<file path="src/rtl/multi_channel_accumulator.sv">
// rtl/multi_channel_accumulator.sv - NUM_CH independent WIDTH-bit accumulators with per-op ALU and prime-on-first-use
//
// Purpose:
//   Each channel holds an accumulator and a two-state FSM (IDLE_PRIMED / ACTIVE).
//   The first non-CLEAR op on a primed channel loads in_d. Later ops apply the
//   selected ALU function. Results are registered with a one-cycle latency.
//
// Optional feature macro: ACC_ARITH_EN
//   When it is defined, ADD/SUB are built and out_carry is live.
//   When it is undefined, ADD/SUB on an ACTIVE channel are NOPs and out_carry is 0.
//
// Ports:
//   clk       - rising-edge clock
//   preset_n  - asynchronous active-low reset
//   in_valid  - transaction strobe (always accepted, no back-pressure)
//   in_op     - opcode: NAND AND OR XOR ADD SUB LOAD CLEAR (0..7)
//   in_ch     - target channel; values >= NUM_CH are ignored
//   in_d      - operand
//   out_valid - one-cycle pulse carrying the result of the last accepted op
//   out_ch    - channel of out_acc
//   out_acc   - new accumulator value
//   out_zero  - out_acc == 0
//   out_carry - ADD carry-out / SUB borrow
//   rd_ch     - combinational read select
//   rd_acc    - acc[rd_ch], or 0 when rd_ch >= NUM_CH
module multi_channel_accumulator #(
  parameter int WIDTH  = 8,
  parameter int NUM_CH = 4,
  parameter int CH_W   = 2
) (
  input  logic             clk,
  input  logic             preset_n,
  input  logic             in_valid,
  input  logic [2:0]       in_op,
  input  logic [CH_W-1:0]  in_ch,
  input  logic [WIDTH-1:0] in_d,
  output logic             out_valid,
  output logic [CH_W-1:0]  out_ch,
  output logic [WIDTH-1:0] out_acc,
  output logic             out_zero,
  output logic             out_carry,
  input  logic [CH_W-1:0]  rd_ch,
  output logic [WIDTH-1:0] rd_acc
);

  typedef enum logic {
    IDLE_PRIMED = 1'b0,
    ACTIVE      = 1'b1
  } ch_state_e;

  localparam logic [2:0] OP_NAND  = 3'd0;
  localparam logic [2:0] OP_AND   = 3'd1;
  localparam logic [2:0] OP_OR    = 3'd2;
  localparam logic [2:0] OP_XOR   = 3'd3;
  localparam logic [2:0] OP_ADD   = 3'd4;
  localparam logic [2:0] OP_SUB   = 3'd5;
  localparam logic [2:0] OP_LOAD  = 3'd6;
  localparam logic [2:0] OP_CLEAR = 3'd7;

  localparam logic [CH_W:0] NUM_CH_L = (CH_W+1)'(NUM_CH);

  logic [WIDTH-1:0] acc_q   [NUM_CH];
  logic [WIDTH-1:0] acc_d   [NUM_CH];
  ch_state_e        state_q [NUM_CH];
  ch_state_e        state_d [NUM_CH];

  logic             out_valid_q, out_valid_d;
  logic [CH_W-1:0]  out_ch_q,    out_ch_d;
  logic [WIDTH-1:0] out_acc_q,   out_acc_d;
  logic             out_carry_q, out_carry_d;

  logic             accept;
  logic [WIDTH-1:0] cur_a;
  logic             cur_primed;
  logic [WIDTH-1:0] alu_res;
  logic             alu_carry;
  ch_state_e        next_state;

  // Channel numbers beyond NUM_CH fall in the CH_W range but have no storage.
  assign accept = in_valid && ({1'b0, in_ch} < NUM_CH_L);

  // The select mux uses a loop so that in_ch >= NUM_CH never indexes past the array.
  always_comb begin
    cur_a      = '0;
    cur_primed = 1'b0;
    for (int i = 0; i < NUM_CH; i++) begin
      if (in_ch == CH_W'(i)) begin
        cur_a      = acc_q[i];
        cur_primed = (state_q[i] == IDLE_PRIMED);
      end
    end
  end

  always_comb begin
    alu_res   = cur_a;
    alu_carry = 1'b0;
    case (in_op)
      OP_NAND:  alu_res = ~(cur_a & in_d);
      OP_AND:   alu_res = cur_a & in_d;
      OP_OR:    alu_res = cur_a | in_d;
      OP_XOR:   alu_res = cur_a ^ in_d;
`ifdef ACC_ARITH_EN
      OP_ADD:   {alu_carry, alu_res} = {1'b0, cur_a} + {1'b0, in_d};
      // A wrap-around below zero sets the extra top bit, which is the borrow.
      OP_SUB:   {alu_carry, alu_res} = {1'b0, cur_a} - {1'b0, in_d};
`else
      OP_ADD:   alu_res = cur_a;
      OP_SUB:   alu_res = cur_a;
`endif
      OP_LOAD:  alu_res = in_d;
      OP_CLEAR: alu_res = '0;
      default:  alu_res = cur_a;
    endcase
  end

  // Per-channel FSM next state plus the result that is written back.
  always_comb begin
    next_state  = ACTIVE;
    out_acc_d   = alu_res;
    out_carry_d = alu_carry;
    if (in_op == OP_CLEAR) begin
      next_state  = IDLE_PRIMED;
      out_acc_d   = '0;
      out_carry_d = 1'b0;
    end else if (cur_primed) begin
      out_acc_d   = in_d;
      out_carry_d = 1'b0;
    end
  end

  always_comb begin
    for (int i = 0; i < NUM_CH; i++) begin
      acc_d[i]   = acc_q[i];
      state_d[i] = state_q[i];
    end
    out_valid_d = accept;
    out_ch_d    = out_ch_q;
    if (accept) begin
      out_ch_d = in_ch;
      for (int i = 0; i < NUM_CH; i++) begin
        if (in_ch == CH_W'(i)) begin
          acc_d[i]   = out_acc_d;
          state_d[i] = next_state;
        end
      end
    end
  end

  always_ff @(posedge clk or negedge preset_n) begin
    if (!preset_n) begin
      for (int i = 0; i < NUM_CH; i++) begin
        acc_q[i]   <= '0;
        state_q[i] <= IDLE_PRIMED;
      end
      out_valid_q <= 1'b0;
      out_ch_q    <= '0;
      out_acc_q   <= '0;
      out_carry_q <= 1'b0;
    end else begin
      for (int i = 0; i < NUM_CH; i++) begin
        acc_q[i]   <= acc_d[i];
        state_q[i] <= state_d[i];
      end
      out_valid_q <= out_valid_d;
      out_ch_q    <= out_ch_d;
      if (accept) begin
        out_acc_q   <= out_acc_d;
        out_carry_q <= out_carry_d;
      end
    end
  end

  always_comb begin
    rd_acc = '0;
    for (int i = 0; i < NUM_CH; i++) begin
      if (rd_ch == CH_W'(i)) rd_acc = acc_q[i];
    end
  end

  assign out_valid = out_valid_q;
  assign out_ch    = out_ch_q;
  assign out_acc   = out_acc_q;
  assign out_zero  = (out_acc_q == '0);
  assign out_carry = out_carry_q;

endmodule

</file>
<file path="config.mk">
export PLATFORM = asap7
export DESIGN_NAME = multi_channel_accumulator
export DESIGN_NICKNAME = d
export VERILOG_FILES = /design/src/rtl/multi_channel_accumulator.sv
export SDC_FILE = /design/constraint.sdc
export NUM_CORES = 1
export LEC_CHECK = 0
export BUFFER_PORTS_ARGS = -buffer_cell BUFx2_ASAP7_75t_R
export CAP_MARGIN = 20
export CELL_PAD_IN_SITES_DETAIL_PLACEMENT = 1
export CELL_PAD_IN_SITES_GLOBAL_PLACEMENT = 2
export CORE_AREA = 3 3 15 15.2
export CORNER = BC
export CTS_CLUSTER_DIAMETER = 15
export DETAILED_ROUTE_END_ITERATION = 6
export DIE_AREA = 0 0 18 18.2
export HOLD_SLACK_MARGIN = 12.0
export PLACE_DENSITY_LB_ADDON = 0.1
export SLEW_MARGIN = 20
export SYNTH_ARGS = -nofsm -noshare
export SYNTH_HDL_FRONTEND = slang
export SYNTH_SLANG_ARGS = --single-unit
</file>
<file path="constraint.sdc">
# times in ps, capacitances in fF
create_clock -name clk -period 260 [get_ports clk]
set_input_delay 39 -clock clk [delete_from_list [all_inputs] [get_ports clk]]
set_output_delay 39 -clock clk [all_outputs]
set_load 0.5 [all_outputs]
</file>
<file path="asap7_excerpts/config.mk">
# Excerpt of asap7/config.mk
# A value set with ?= is a default, which the design's own settings replace.
export DONT_USE_CELLS          = *x1p*_ASAP7* *xp*_ASAP7*
export DONT_USE_CELLS          += SDF* ICG*
export MIN_ROUTING_LAYER       ?= M2
export MIN_CLK_ROUTING_LAYER   ?= M4
export MAX_ROUTING_LAYER       ?= M7
</file>
<file path="asap7_excerpts/tech.lef">
# Excerpt of asap7/lef/asap7_tech_1x_201209.lef
LAYER M1
  TYPE ROUTING ;
  DIRECTION VERTICAL ;
  PITCH 0.036 ;
  WIDTH 0.018 ;
END M1
LAYER M2
  TYPE ROUTING ;
  DIRECTION HORIZONTAL ;
  WIDTH 0.018 ;
  PITCH 0.045 0.036 ;
END M2
LAYER M3
  TYPE ROUTING ;
  DIRECTION VERTICAL ;
  PITCH 0.036 ;
  WIDTH 0.018 ;
END M3
LAYER M4
  TYPE ROUTING ;
  DIRECTION HORIZONTAL ;
  PITCH 0.048 ;
  WIDTH 0.024 ;
END M4
LAYER M5
  TYPE ROUTING ;
  DIRECTION VERTICAL ;
  PITCH 0.048 ;
  WIDTH 0.024 ;
END M5
LAYER M6
  TYPE ROUTING ;
  DIRECTION HORIZONTAL ;
  PITCH 0.064 ;
  WIDTH 0.032 ;
END M6
LAYER M7
  TYPE ROUTING ;
  DIRECTION VERTICAL ;
  PITCH 0.064 ;
  WIDTH 0.032 ;
  TYPE ROUTING ;
  DIRECTION VERTICAL ;
END M7
# Excerpt of asap7/lef/asap7sc7p5t_28_R_1x_220121a.lef
SITE asap7sc7p5t
  CLASS CORE ;
  SIZE 0.054 BY 0.270 ;
END asap7sc7p5t
</file>
<file path="asap7_excerpts/setRC.tcl">
# Excerpt of asap7/setRC.tcl
# kohm/um and fF/um, for estimates until the routed wires are extracted.
set_layer_rc -layer M2 -resistance 4.62311E-02 -capacitance 1.84542E-01
set_layer_rc -layer M3 -resistance 3.63251E-02 -capacitance 1.53955E-01
set_layer_rc -layer M4 -resistance 2.03083E-02 -capacitance 1.89434E-01
set_layer_rc -layer M5 -resistance 1.93005E-02 -capacitance 1.71593E-01
set_layer_rc -layer M6 -resistance 1.18619E-02 -capacitance 1.76146E-01
set_layer_rc -layer M7 -resistance 1.25311E-02 -capacitance 1.47030E-01
set_wire_rc -signal -resistance 3.23151E-02 -capacitance 1.73323E-01
set_wire_rc -clock -resistance 5.13971E-02 -capacitance 1.44549E-01
</file>
<file path="asap7_excerpts/cells.lib">
/* An excerpt, not the whole library; the values are those that the flow read. Cells: for some kinds
   of gate, the type with the most total area after synthesis of the first run. Some cells of the
   worst setup path after layout of the first run are included. Some of that path's arcs have their
   delay table, with only the index points near the path's slews and loads. Units and nominal
   conditions, the same in each file, are given once. Everything else is left out. */
/* asap7/lib/NLDM/asap7sc7p5t_INVBUF_RVT_FF_nldm_220122.lib.gz */
library (asap7sc7p5t_INVBUF_RVT_FF_nldm_211120) {
  delay_model : table_lookup;
  capacitive_load_unit (1,ff);
  leakage_power_unit : "1pW";
  time_unit : "1ps";
  voltage_unit : "1V";
  nom_temperature : 0;
  nom_voltage : 0.77;
  operating_conditions (PVT_0P77V_0C) {
    process : 1;
    temperature : 0;
    voltage : 0.77;
  }
  lu_table_template (delay_template_7x7_x1) {
    variable_1 : input_net_transition;
    variable_2 : total_output_net_capacitance;
  }
  cell (BUFx2_ASAP7_75t_R) {
    area : 0.0729;
    pin (Y) {
      direction : output;
      function : "A";
      max_capacitance : 92.16;
      timing () {
        related_pin : "A";
        timing_sense : positive_unate;
        timing_type : combinational;
        cell_rise (delay_template_7x7_x1) {
          index_1 ("10, 20");
          index_2 ("1.44, 2.88, 5.76");
          values ( \
            "14.375, 16.6819, 20.7855", \
            "17.1077, 19.4002, 23.4934" \
          );
        }
      }
    }
    pin (A) {
      direction : input;
      capacitance : 0.577042;
    }
  }
}
/* asap7/lib/NLDM/asap7sc7p5t_OA_RVT_FF_nldm_211120.lib.gz */
library (asap7sc7p5t_OA_RVT_FF_nldm_211120) {
  cell (OA21x2_ASAP7_75t_R) {
    area : 0.10206;
    leakage_power () {
      value : 118.393;
    }
    pin (Y) {
      direction : output;
      function : "(A1 * B) + (A2 * B)";
      max_capacitance : 92.16;
    }
    pin (A1) {
      direction : input;
      capacitance : 0.618357;
    }
    pin (A2) {
      direction : input;
      capacitance : 0.64849;
    }
    pin (B) {
      direction : input;
      capacitance : 0.636321;
    }
  }
}
/* asap7/lib/NLDM/asap7sc7p5t_SIMPLE_RVT_FF_nldm_211120.lib.gz */
library (asap7sc7p5t_SIMPLE_RVT_FF_nldm_250407) {
  lu_table_template (delay_template_7x7) {
    variable_1 : input_net_transition;
    variable_2 : total_output_net_capacitance;
  }
  cell (AND4x1_ASAP7_75t_R) {
    area : 0.10206;
    pin (Y) {
      direction : output;
      function : "(A * B * C * D)";
      max_capacitance : 46.08;
      timing () {
        related_pin : "A";
        timing_sense : positive_unate;
        timing_type : combinational;
        cell_rise (delay_template_7x7) {
          index_1 ("40, 80");
          index_2 ("1.44, 2.88, 5.76");
          values ( \
            "29.4923, 34.4487, 42.9974", \
            "34.9977, 39.8546, 48.3928" \
          );
        }
      }
    }
    pin (A) {
      direction : input;
      capacitance : 0.65759;
    }
    pin (B) {
      direction : input;
      capacitance : 0.613859;
    }
    pin (C) {
      direction : input;
      capacitance : 0.612111;
    }
    pin (D) {
      direction : input;
      capacitance : 0.630056;
    }
  }
  cell (AND5x1_ASAP7_75t_R) {
    area : 0.11664;
    pin (Y) {
      direction : output;
      function : "(A * B * C * D * E)";
      max_capacitance : 368.64;
      timing () {
        related_pin : "E";
        timing_sense : positive_unate;
        timing_type : combinational;
        cell_rise (delay_template_7x7) {
          index_1 ("10, 20");
          index_2 ("5.76, 11.52");
          values ( \
            "43.8972, 59.8088", \
            "44.9093, 60.8201" \
          );
        }
      }
    }
    pin (A) {
      direction : input;
      capacitance : 0.565781;
    }
    pin (B) {
      direction : input;
      capacitance : 0.521039;
    }
    pin (C) {
      direction : input;
      capacitance : 0.519626;
    }
    pin (D) {
      direction : input;
      capacitance : 0.519304;
    }
    pin (E) {
      direction : input;
      capacitance : 0.560405;
    }
  }
  cell (NAND2x1_ASAP7_75t_R) {
    area : 0.08748;
    cell_leakage_power : 73.0228;
    leakage_power () {
      value : 73.0228;
    }
    pin (Y) {
      direction : output;
      function : "(!A) + (!B)";
      max_capacitance : 46.08;
    }
    pin (A) {
      direction : input;
      capacitance : 1.07898;
    }
    pin (B) {
      direction : input;
      capacitance : 1.08055;
    }
  }
  cell (OR3x1_ASAP7_75t_R) {
    area : 0.08748;
    cell_leakage_power : 72.8067;
    leakage_power () {
      value : 72.8067;
    }
    pin (Y) {
      direction : output;
      function : "(A) + (B) + (C)";
      max_capacitance : 46.08;
    }
    pin (A) {
      direction : input;
      capacitance : 0.653695;
    }
    pin (B) {
      direction : input;
      capacitance : 0.613187;
    }
    pin (C) {
      direction : input;
      capacitance : 0.646268;
    }
  }
}
/* asap7/lib/NLDM/asap7sc7p5t_SEQ_RVT_FF_nldm_220123.lib */
library (asap7sc7p5t_SEQ_RVT_FF_nldm_220123) {
  lu_table_template (delay_template_7x7) {
    variable_1 : input_net_transition;
    variable_2 : total_output_net_capacitance;
  }
  cell (DFFASRHQNx1_ASAP7_75t_R) {
    area : 0.37908;
    leakage_power () {
      value : 190.671;
    }
    pin (QN) {
      direction : output;
      function : "IQN";
      max_capacitance : 46.08;
      timing () {
        related_pin : "CLK";
        timing_sense : non_unate;
        timing_type : rising_edge;
        cell_rise (delay_template_7x7) {
          index_1 ("10, 20, 40");
          index_2 ("2.88, 5.76");
          values ( \
            "47.8334, 57.5094", \
            "50.5411, 60.2201", \
            "54.4694, 64.1477" \
          );
        }
      }
    }
    pin (CLK) {
      direction : input;
      capacitance : 0.503152;
    }
    pin (D) {
      direction : input;
      capacitance : 0.623429;
    }
    pin (RESETN) {
      direction : input;
      capacitance : 0.802909;
    }
    pin (SETN) {
      direction : input;
      capacitance : 1.16446;
    }
    ff (IQN,IQNN) {
      clear : "!SETN";
      clocked_on : "CLK";
      next_state : "!D";
      preset : "!RESETN";
    }
  }
}
</file>
Cells and area after synthesis of the first run, for the excerpt's cell types
- cells by type (cell type ; number ; total area (um^2)):
    DFFASRHQNx1 ; 47 ; 17.817
    OA21x2 ; 84 ; 8.573
    NAND2x1 ; 63 ; 5.511
    OR3x1 ; 51 ; 4.461
    BUFx2 ; 23 ; 1.677
    AND5x1 ; 1 ; 0.117
    AND4x1 ; 1 ; 0.102
    types not in the excerpt (19) ; 215 ; 22.541
    all cells ; 485 ; 60.799

Slew, load and delay along the final worst setup path of the first run
Loads are pin plus wire capacitance. Wire resistance can move a delay away from a plain table lookup.
- kind: reg-to-output
- launch clock arrival: 45.2 ps
- arc by arc (cell type ; arc ; transitions ; input wire delay (ps) ; input transition (ps) ; output load (fF) ; cell delay (ps) ; output arrival (ps)):
    DFFASRHQNx1 ; CLK to QN ; rise to rise ; 0.0 ; 20.4 ; 5.15 ; 57.6 ; 102.7
    AND4x1 ; A to Y ; rise to rise ; 1.7 ; 42.6 ; 1.59 ; 30.3 ; 134.7
    AND5x1 ; E to Y ; rise to rise ; 0.3 ; 16.3 ; 1.02 ; 31.4 ; 166.5
    BUFx2 ; A to Y ; rise to rise ; 0.1 ; 14.2 ; 0.99 ; 14.8 ; 181.4
- arrival: 181.5 ps
- required time: 221.0 ps
- path slack: 39.5 ps

==> results_dict.tcl, run 1 <==
set metrics [dict create \
    crit_fanout 3 \
    grt_max_degree 48 \
    power_density_nw_per_um2 15600 \
    grt-ovfl-total 0 \
    fin_crit_sh 0.848 \
    criticalPathCategory "reg2out" \
    route.m3.wl_um 810 \
    maxSlewViolCount 0 \
    hp-class "in2reg" \
    cts_hold_buf 2 \
    cts_buffers 5 \
    cts.clk_slew.worst_paths_ps 24 \
    die_w_um 18 \
    antenna_cells 0 \
    via_count 4767 \
    start_util 0.429 \
    hpwl_um 1200 \
    syn_area_um2 60.8 \
    wirelength_m2_um 660 \
    route.final.wire_length_um 1640 \
    cts_tree "done" \
    area_growth_pct 11.1 \
    worstPathRequired_ps 221 \
    die_y_um 18.2 \
    cts_resized 0 \
    boundaryPins 39 \
    ys_ff_latch 47 \
    coreArea_um2 142 \
    layout-drive-gt1-share 0.364 \
    reg2reg_depth 6 \
    end_kind "output port" \
    synth_cell_types 26 \
    power_mw 1.06 \
    rsz0062_at_grt "false" \
    final_cell_count_no_fill 646 \
    cp.arrival_ps 181 \
    fin_setup_tns_ps 0 \
    syn_inst 485 \
    wl_m4_um 107 \
    dieArea_um2 328 \
    std_cell_rows 44 \
    cts_root_buf "BUFx4" \
    clock_latency_ps 47 \
    port_buffers 37 \
    ctsHtreeMaxLevel 2 \
    drt-initial-drc-count 58 \
    min_path_cells 3 \
    ys_warn_count 1 \
    grt_pass1_vias 4514 \
    place.gp.congestion 0.544 \
    status "finished clean" \
    track_usage 0.0601 \
    yosysSeqAreaShare 0.293 \
    hold_violations 0 \
    postCtsSetupBuffers 0 \
    finalCriticalPeriod_ps 220 \
    ant_nets 0 \
    post_drt_wl_per_cell_um 2.54 \
    grt_first_pass_wirelength_um 2460 \
    drc 0 \
    slew_headroom 0.496 \
    worstMarginPinSlew_ps 161 \
    p_leak_nw 33.6 \
    fin_skew_ps 2.94 \
    vias_per_cell 7.38 \
    nNetsFinal 575 \
    avgSynthCellArea_um2 0.125 \
    fmax_mhz 4540 \
    start_kind "flop" \
    nFillCells 1007 \
    first_pass_iters 4 \
    ir_worst_vdd_uv 2740 \
    cts_sinks 47 \
    place_inst 636 \
    maxCapViolCount 0 \
    setup_viol 0 \
    clockBufferDepth 2 \
]
flip-flops by register name (all words and copies together) (netlist names):
| register | cells |
|---|---|
| state_q | 4 |
| acc_q | 32 |
| out_valid | 1 |
| out_acc | 8 |
| out_ch | 2 |
power by group:
part	total [mW]	switching [mW]	leakage, nW	internal [mW]
clock network	0.176	0.0902	0.728	0.0856
registers	0.406	0.0793	5.73	0.327
logic	0.475	0.211	27.2	0.264
total	1.06	0.380	33.6	0.676
cell usage in the layout (no fill, tap or decap), drive strengths merged, types with 8 or more instances in the layout:
cell / synthesis / layout
OA211: 8 / 8
NAND2: 63 / 63
OR3: 51 / 51
AOI221: 16 / 16
AND2: 27 / 27
TIEHI: 1 / 47
AO21: 51 / 51
AO211: 16 / 16
DFFASRHQN: 47 / 47
INV: 42 / 42
BUF: 36 / 63
AO22: 8 / 8
AOI22: 8 / 8
NOR2: 17 / 17
OA21: 84 / 84
cell usage after synthesis:
master | instances | area share
AND3x1 | 2 | 0.0029
TIELOx1 | 1 | 0.00072
AO21x1 | 50 | 0.072
BUFx3 | 8 | 0.012
AO22x1 | 8 | 0.017
AO211x2 | 16 | 0.061
OAI21x1 | 1 | 0.0019
AO21x2 | 1 | 0.0017
TIEHIx1 | 1 | 0.00072
AND4x1 | 1 | 0.0017
AND2x2 | 27 | 0.039
AO221x1 | 1 | 0.0024
NOR2x1 | 17 | 0.024
AND5x1 | 1 | 0.0019
OR2x2 | 3 | 0.0043
AOI22x1 | 8 | 0.019
OR3x1 | 51 | 0.073
DFFASRHQNx1 | 47 | 0.29
OA21x2 | 84 | 0.14
INVx2 | 1 | 0.00096
AOI221x1 | 16 | 0.054
BUFx2 | 23 | 0.028
NAND2x1 | 63 | 0.091
BUFx6f | 5 | 0.012
OA211x2 | 8 | 0.015
INVx1 | 41 | 0.029
cells by family after synthesis:
group | Yosys count | synth area share
compound gates | 193 | 0.386
other cells | 2 | 0.00144
simple gates | 165 | 0.238
flops | 47 | 0.293
buf+inv | 78 | 0.0815
area by class of cell:
class,count,area (um^2),share of cell area
tie cells,48,2.10,0.0311
flip-flops and latches,47,17.8,0.264
repair buffers,55,4.36,0.0645
well taps,88,2.57,0.0380
multi-input cells,358,37.9,0.562
clock buffers,8,0.933,0.0138
inverters,42,1.85,0.0274
per-layer routing:
metal,part of all wire,track usage
M2,0.40,0.130
M3,0.49,0.125
M4,0.065,0.0142
M5,0.036,0.0197
M6,0,0
M7,0,0
through the flow:
step | hold WS, ps | setup slack [ps] | utilization | cell area [um^2]
after floorplan | 22.1 | 75.9 | - | 62.8
after global placement | 38.1 | 29.4 | 0.469 | 66.5
after detailed placement | 38.6 | 28.3 | 0.469 | 66.5
after CTS | 12.7 | 38.5 | 0.477 | 67.6
after global routing | 12.1 | 35.0 | 0.477 | 67.6
final | 12.7 | 39.5 | 0.477 | 67.6
path summary, 6_finish.rpt:
kind                             from   endpoint  slack [ps]
setup / recovery           out_acc[4]   out_zero          40
hold reg to reg             out_ch[0]  out_ch[0]          39
max in group asynchronous    preset_n  acc_q[23]         206
setup reg to reg           state_q[2]  acc_q[23]          43
hold / removal               in_valid  out_ch[0]          13
min in group asynchronous    preset_n  acc_q[26]          23
worst max-delay path: stages (launching register included):
cell and delay (ps):
DFFASRHQNx1 58, AND4x1 30, AND5x1 31, BUFx2 15
Power figures use the tool's default switching activity.
==> inputs of run 2 (changes only) <==
--- a/config.mk
+++ b/config.mk
@@ -9,11 +9,11 @@
 export CAP_MARGIN = 20
 export CELL_PAD_IN_SITES_DETAIL_PLACEMENT = 1
 export CELL_PAD_IN_SITES_GLOBAL_PLACEMENT = 2
-export CORE_AREA = 3 3 15 15.2
+export CORE_AREA = 3 3 15.5 15.7
 export CORNER = BC
 export CTS_CLUSTER_DIAMETER = 15
 export DETAILED_ROUTE_END_ITERATION = 6
-export DIE_AREA = 0 0 18 18.2
+export DIE_AREA = 0 0 18.5 18.7
 export HOLD_SLACK_MARGIN = 12.0
 export PLACE_DENSITY_LB_ADDON = 0.1
 export SLEW_MARGIN = 20
==> constraint.sdc (replaced) <==
# times in ps, capacitances in fF
create_clock -name clk -period 228 [get_ports clk]
set_input_delay 34.2 -clock clk [delete_from_list [all_inputs] [get_ports clk]]
set_output_delay 34.2 -clock clk [all_outputs]
set_load 0.5 [all_outputs]
==> run 2 against run 1 <==
Effect of this change: hold slack improved by 1.2 ps; global-route usage shrank 0.24 points; core utilization shrank 3.4 points; power increased by 14%; final cell count rose by 1.9%; setup slack lost 22 ps; via count is 0.23% lower.
==> results_dict.tcl, run 2 (same netlist as run 1, synthesis figures left out) <==
set metrics [dict create \
    status "finished clean" \
    rsz0062_at_grt "false" \
    grt-ovfl-total 0 \
    criticalPathCategory "reg2out" \
    port_buffers 37 \
    cp.arrival_ps 176 \
    boundaryPins 39 \
    start_util 0.392 \
    area_growth_pct 12.7 \
    cts_root_buf "BUFx4" \
    setup_viol 0 \
    worstPathCellList "AND4x1 -> AND5x1 -> BUFx2" \
    p_seq_frac 0.384 \
    largest_reg_flops 32 \
    utilization 0.442 \
    drc 0 \
    cts_resized 0 \
    crit_fanout 3 \
    clockBufferDepth 2 \
    switchingPower_mw 0.436 \
    ir_worst_vdd_uv 3540 \
    intPower_mw 0.771 \
    nNetsFinal 583 \
    power.share.combinational 0.454 \
    cts_sinks 47 \
    final_cell_mix "84 x OA21x2, 63 x NAND2x1, 51 x OR3x1, 50 x AO21x1" \
    worstPathRequired_ps 194 \
    post_drt_wl_per_cell_um 2.53 \
    top_register "acc_q" \
    layout-drive-gt1-share 0.373 \
    crit_family "simple AND/OR/NAND/NOR gates" \
    worstMarginPinSlew_ps 162 \
    cpPeakStageDelay_ps 55 \
    vias_per_cell 7.23 \
    slowest_stage "DFFASRHQNx1" \
    drt-initial-drc-count 97 \
    switching_share 0.361 \
    dpl-instance-area_um2 67.5 \
    first_pass_iters 4 \
    grt_first_pass_wirelength_um 2510 \
    cp-startpoint "out_acc[4]" \
    route.final.wire_length_um 1660 \
    ctsHtreeMaxLevel 2 \
    grt_max_degree 48 \
    maxSlewViolCount 0 \
    hp-class "in2async" \
    dieArea_um2 346 \
    grt_pass1_vias 4524 \
    ant_nets 0 \
    place.gp.congestion 0.558 \
    die_y_um 18.7 \
    hold_violations 0 \
    power.share.clock 0.162 \
    via_count 4756 \
    power_density_nw_per_um2 17600 \
    regToRegStartpoint "state_q[2]" \
    fin_crit_sh 0.924 \
    start_kind "flop" \
    cts_buffers 5 \
    clock_latency_ps 45 \
    hpwl_um 1260 \
    end_kind "output port" \
    final_common_cell "OA21x2" \
    cts.clk_slew.worst_paths_ps 21 \
    fin_skew_ps 2.72 \
    cts_tree "done" \
    die_w_um 18.5 \
    coreArea_um2 155 \
    worst-path-buf-inv 1 \
    finalCriticalPeriod_ps 211 \
    track_usage 0.0577 \
    final_area_um2 68.5 \
    std_cell_rows 46 \
    antenna_cells 0 \
    fmax_mhz 4750 \
    fin_setup_tns_ps 0 \
    p_leak_nw 34.5 \
    slew_headroom 0.494 \
    maxCapViolCount 0 \
]
run 2: cell types whose count changed in the layout (fill, tap and decap cells not counted):
| cell | delta |
|---|---|
| BUFx8 | -2 |
| BUFx2 | +1 |
| BUFx6f | +3 |
| BUFx12 | +1 |
| BUFx3 | +5 |
run 2: area by class of cell:
| class | instances | area, um^2 |
|---|---|---|
| timing repair buffer | 63 | 5.23 |
| tap | 92 | 2.68 |
| inverter | 42 | 1.85 |
| sequential | 47 | 17.8 |
| clock buffer | 8 | 0.889 |
| fill | 1036 | 86.4 |
| multi-input combinational | 358 | 37.9 |
| tie | 48 | 2.10 |
run 2: routing by layer:
metal	wire, um	GRT usage	part of all wire
M7	0	0	0
M3	829	0.120	0.50
M5	37	0.0123	0.022
M4	119	0.0201	0.072
M2	678	0.125	0.41
M6	0	0	0
run 2: final timing paths:
check	slack [ps]	cells past startpoint	endpoint
max	17	3	out_zero
min	14	1	acc_q[18]
max reg2reg	24	6	acc_q[9]
min reg2reg	39	1	out_ch[0]
max in group asynchronous	177	1	acc_q[21]
min in group clk	16	3	out_valid
run 2: stage by stage:
| stage | hold slack (ps) | cells | power (mW) | setup slack, ps |
|---|---|---|---|---|
| 2_1_floorplan | 17.3 | 531 | 0.920 | 46.9 |
| 3_3_place_gp | 38.3 | 648 | 1.01 | 11.7 |
| 3_5_place_dp | 38.7 | 648 | 1.02 | 9.59 |
| 4_1_cts | 14.8 | 658 | 1.22 | 14.7 |
| 5_1_grt | 14.8 | 658 | 1.25 | 10.8 |
| 6_report | 13.9 | 658 | 1.21 | 17.4 |
run 2: repair_timing:
item,CTS,global route
hold buffers,2,0
setup buffers,0,0
endpoints found under the hold margin,2,0
run 2: power by group through the flow:
stage / clock (mW) / sequential (mW) / combinational [mW]
2_1_floorplan: 0 / 0.453 / 0.466
3_3_place_gp: 0 / 0.472 / 0.541
3_5_place_dp: 0 / 0.473 / 0.549
4_1_cts: 0.200 / 0.464 / 0.551
5_1_grt: 0.209 / 0.470 / 0.576
6_report: 0.196 / 0.464 / 0.547
run 2: worst reg2reg max path: stages (launching register included):
cell and delay, ps:
DFFASRHQNx1 46, AND2x2 19, AO221x1 34, AO21x2 25
BUFx3 28, OR3x1 34, OA21x2 18
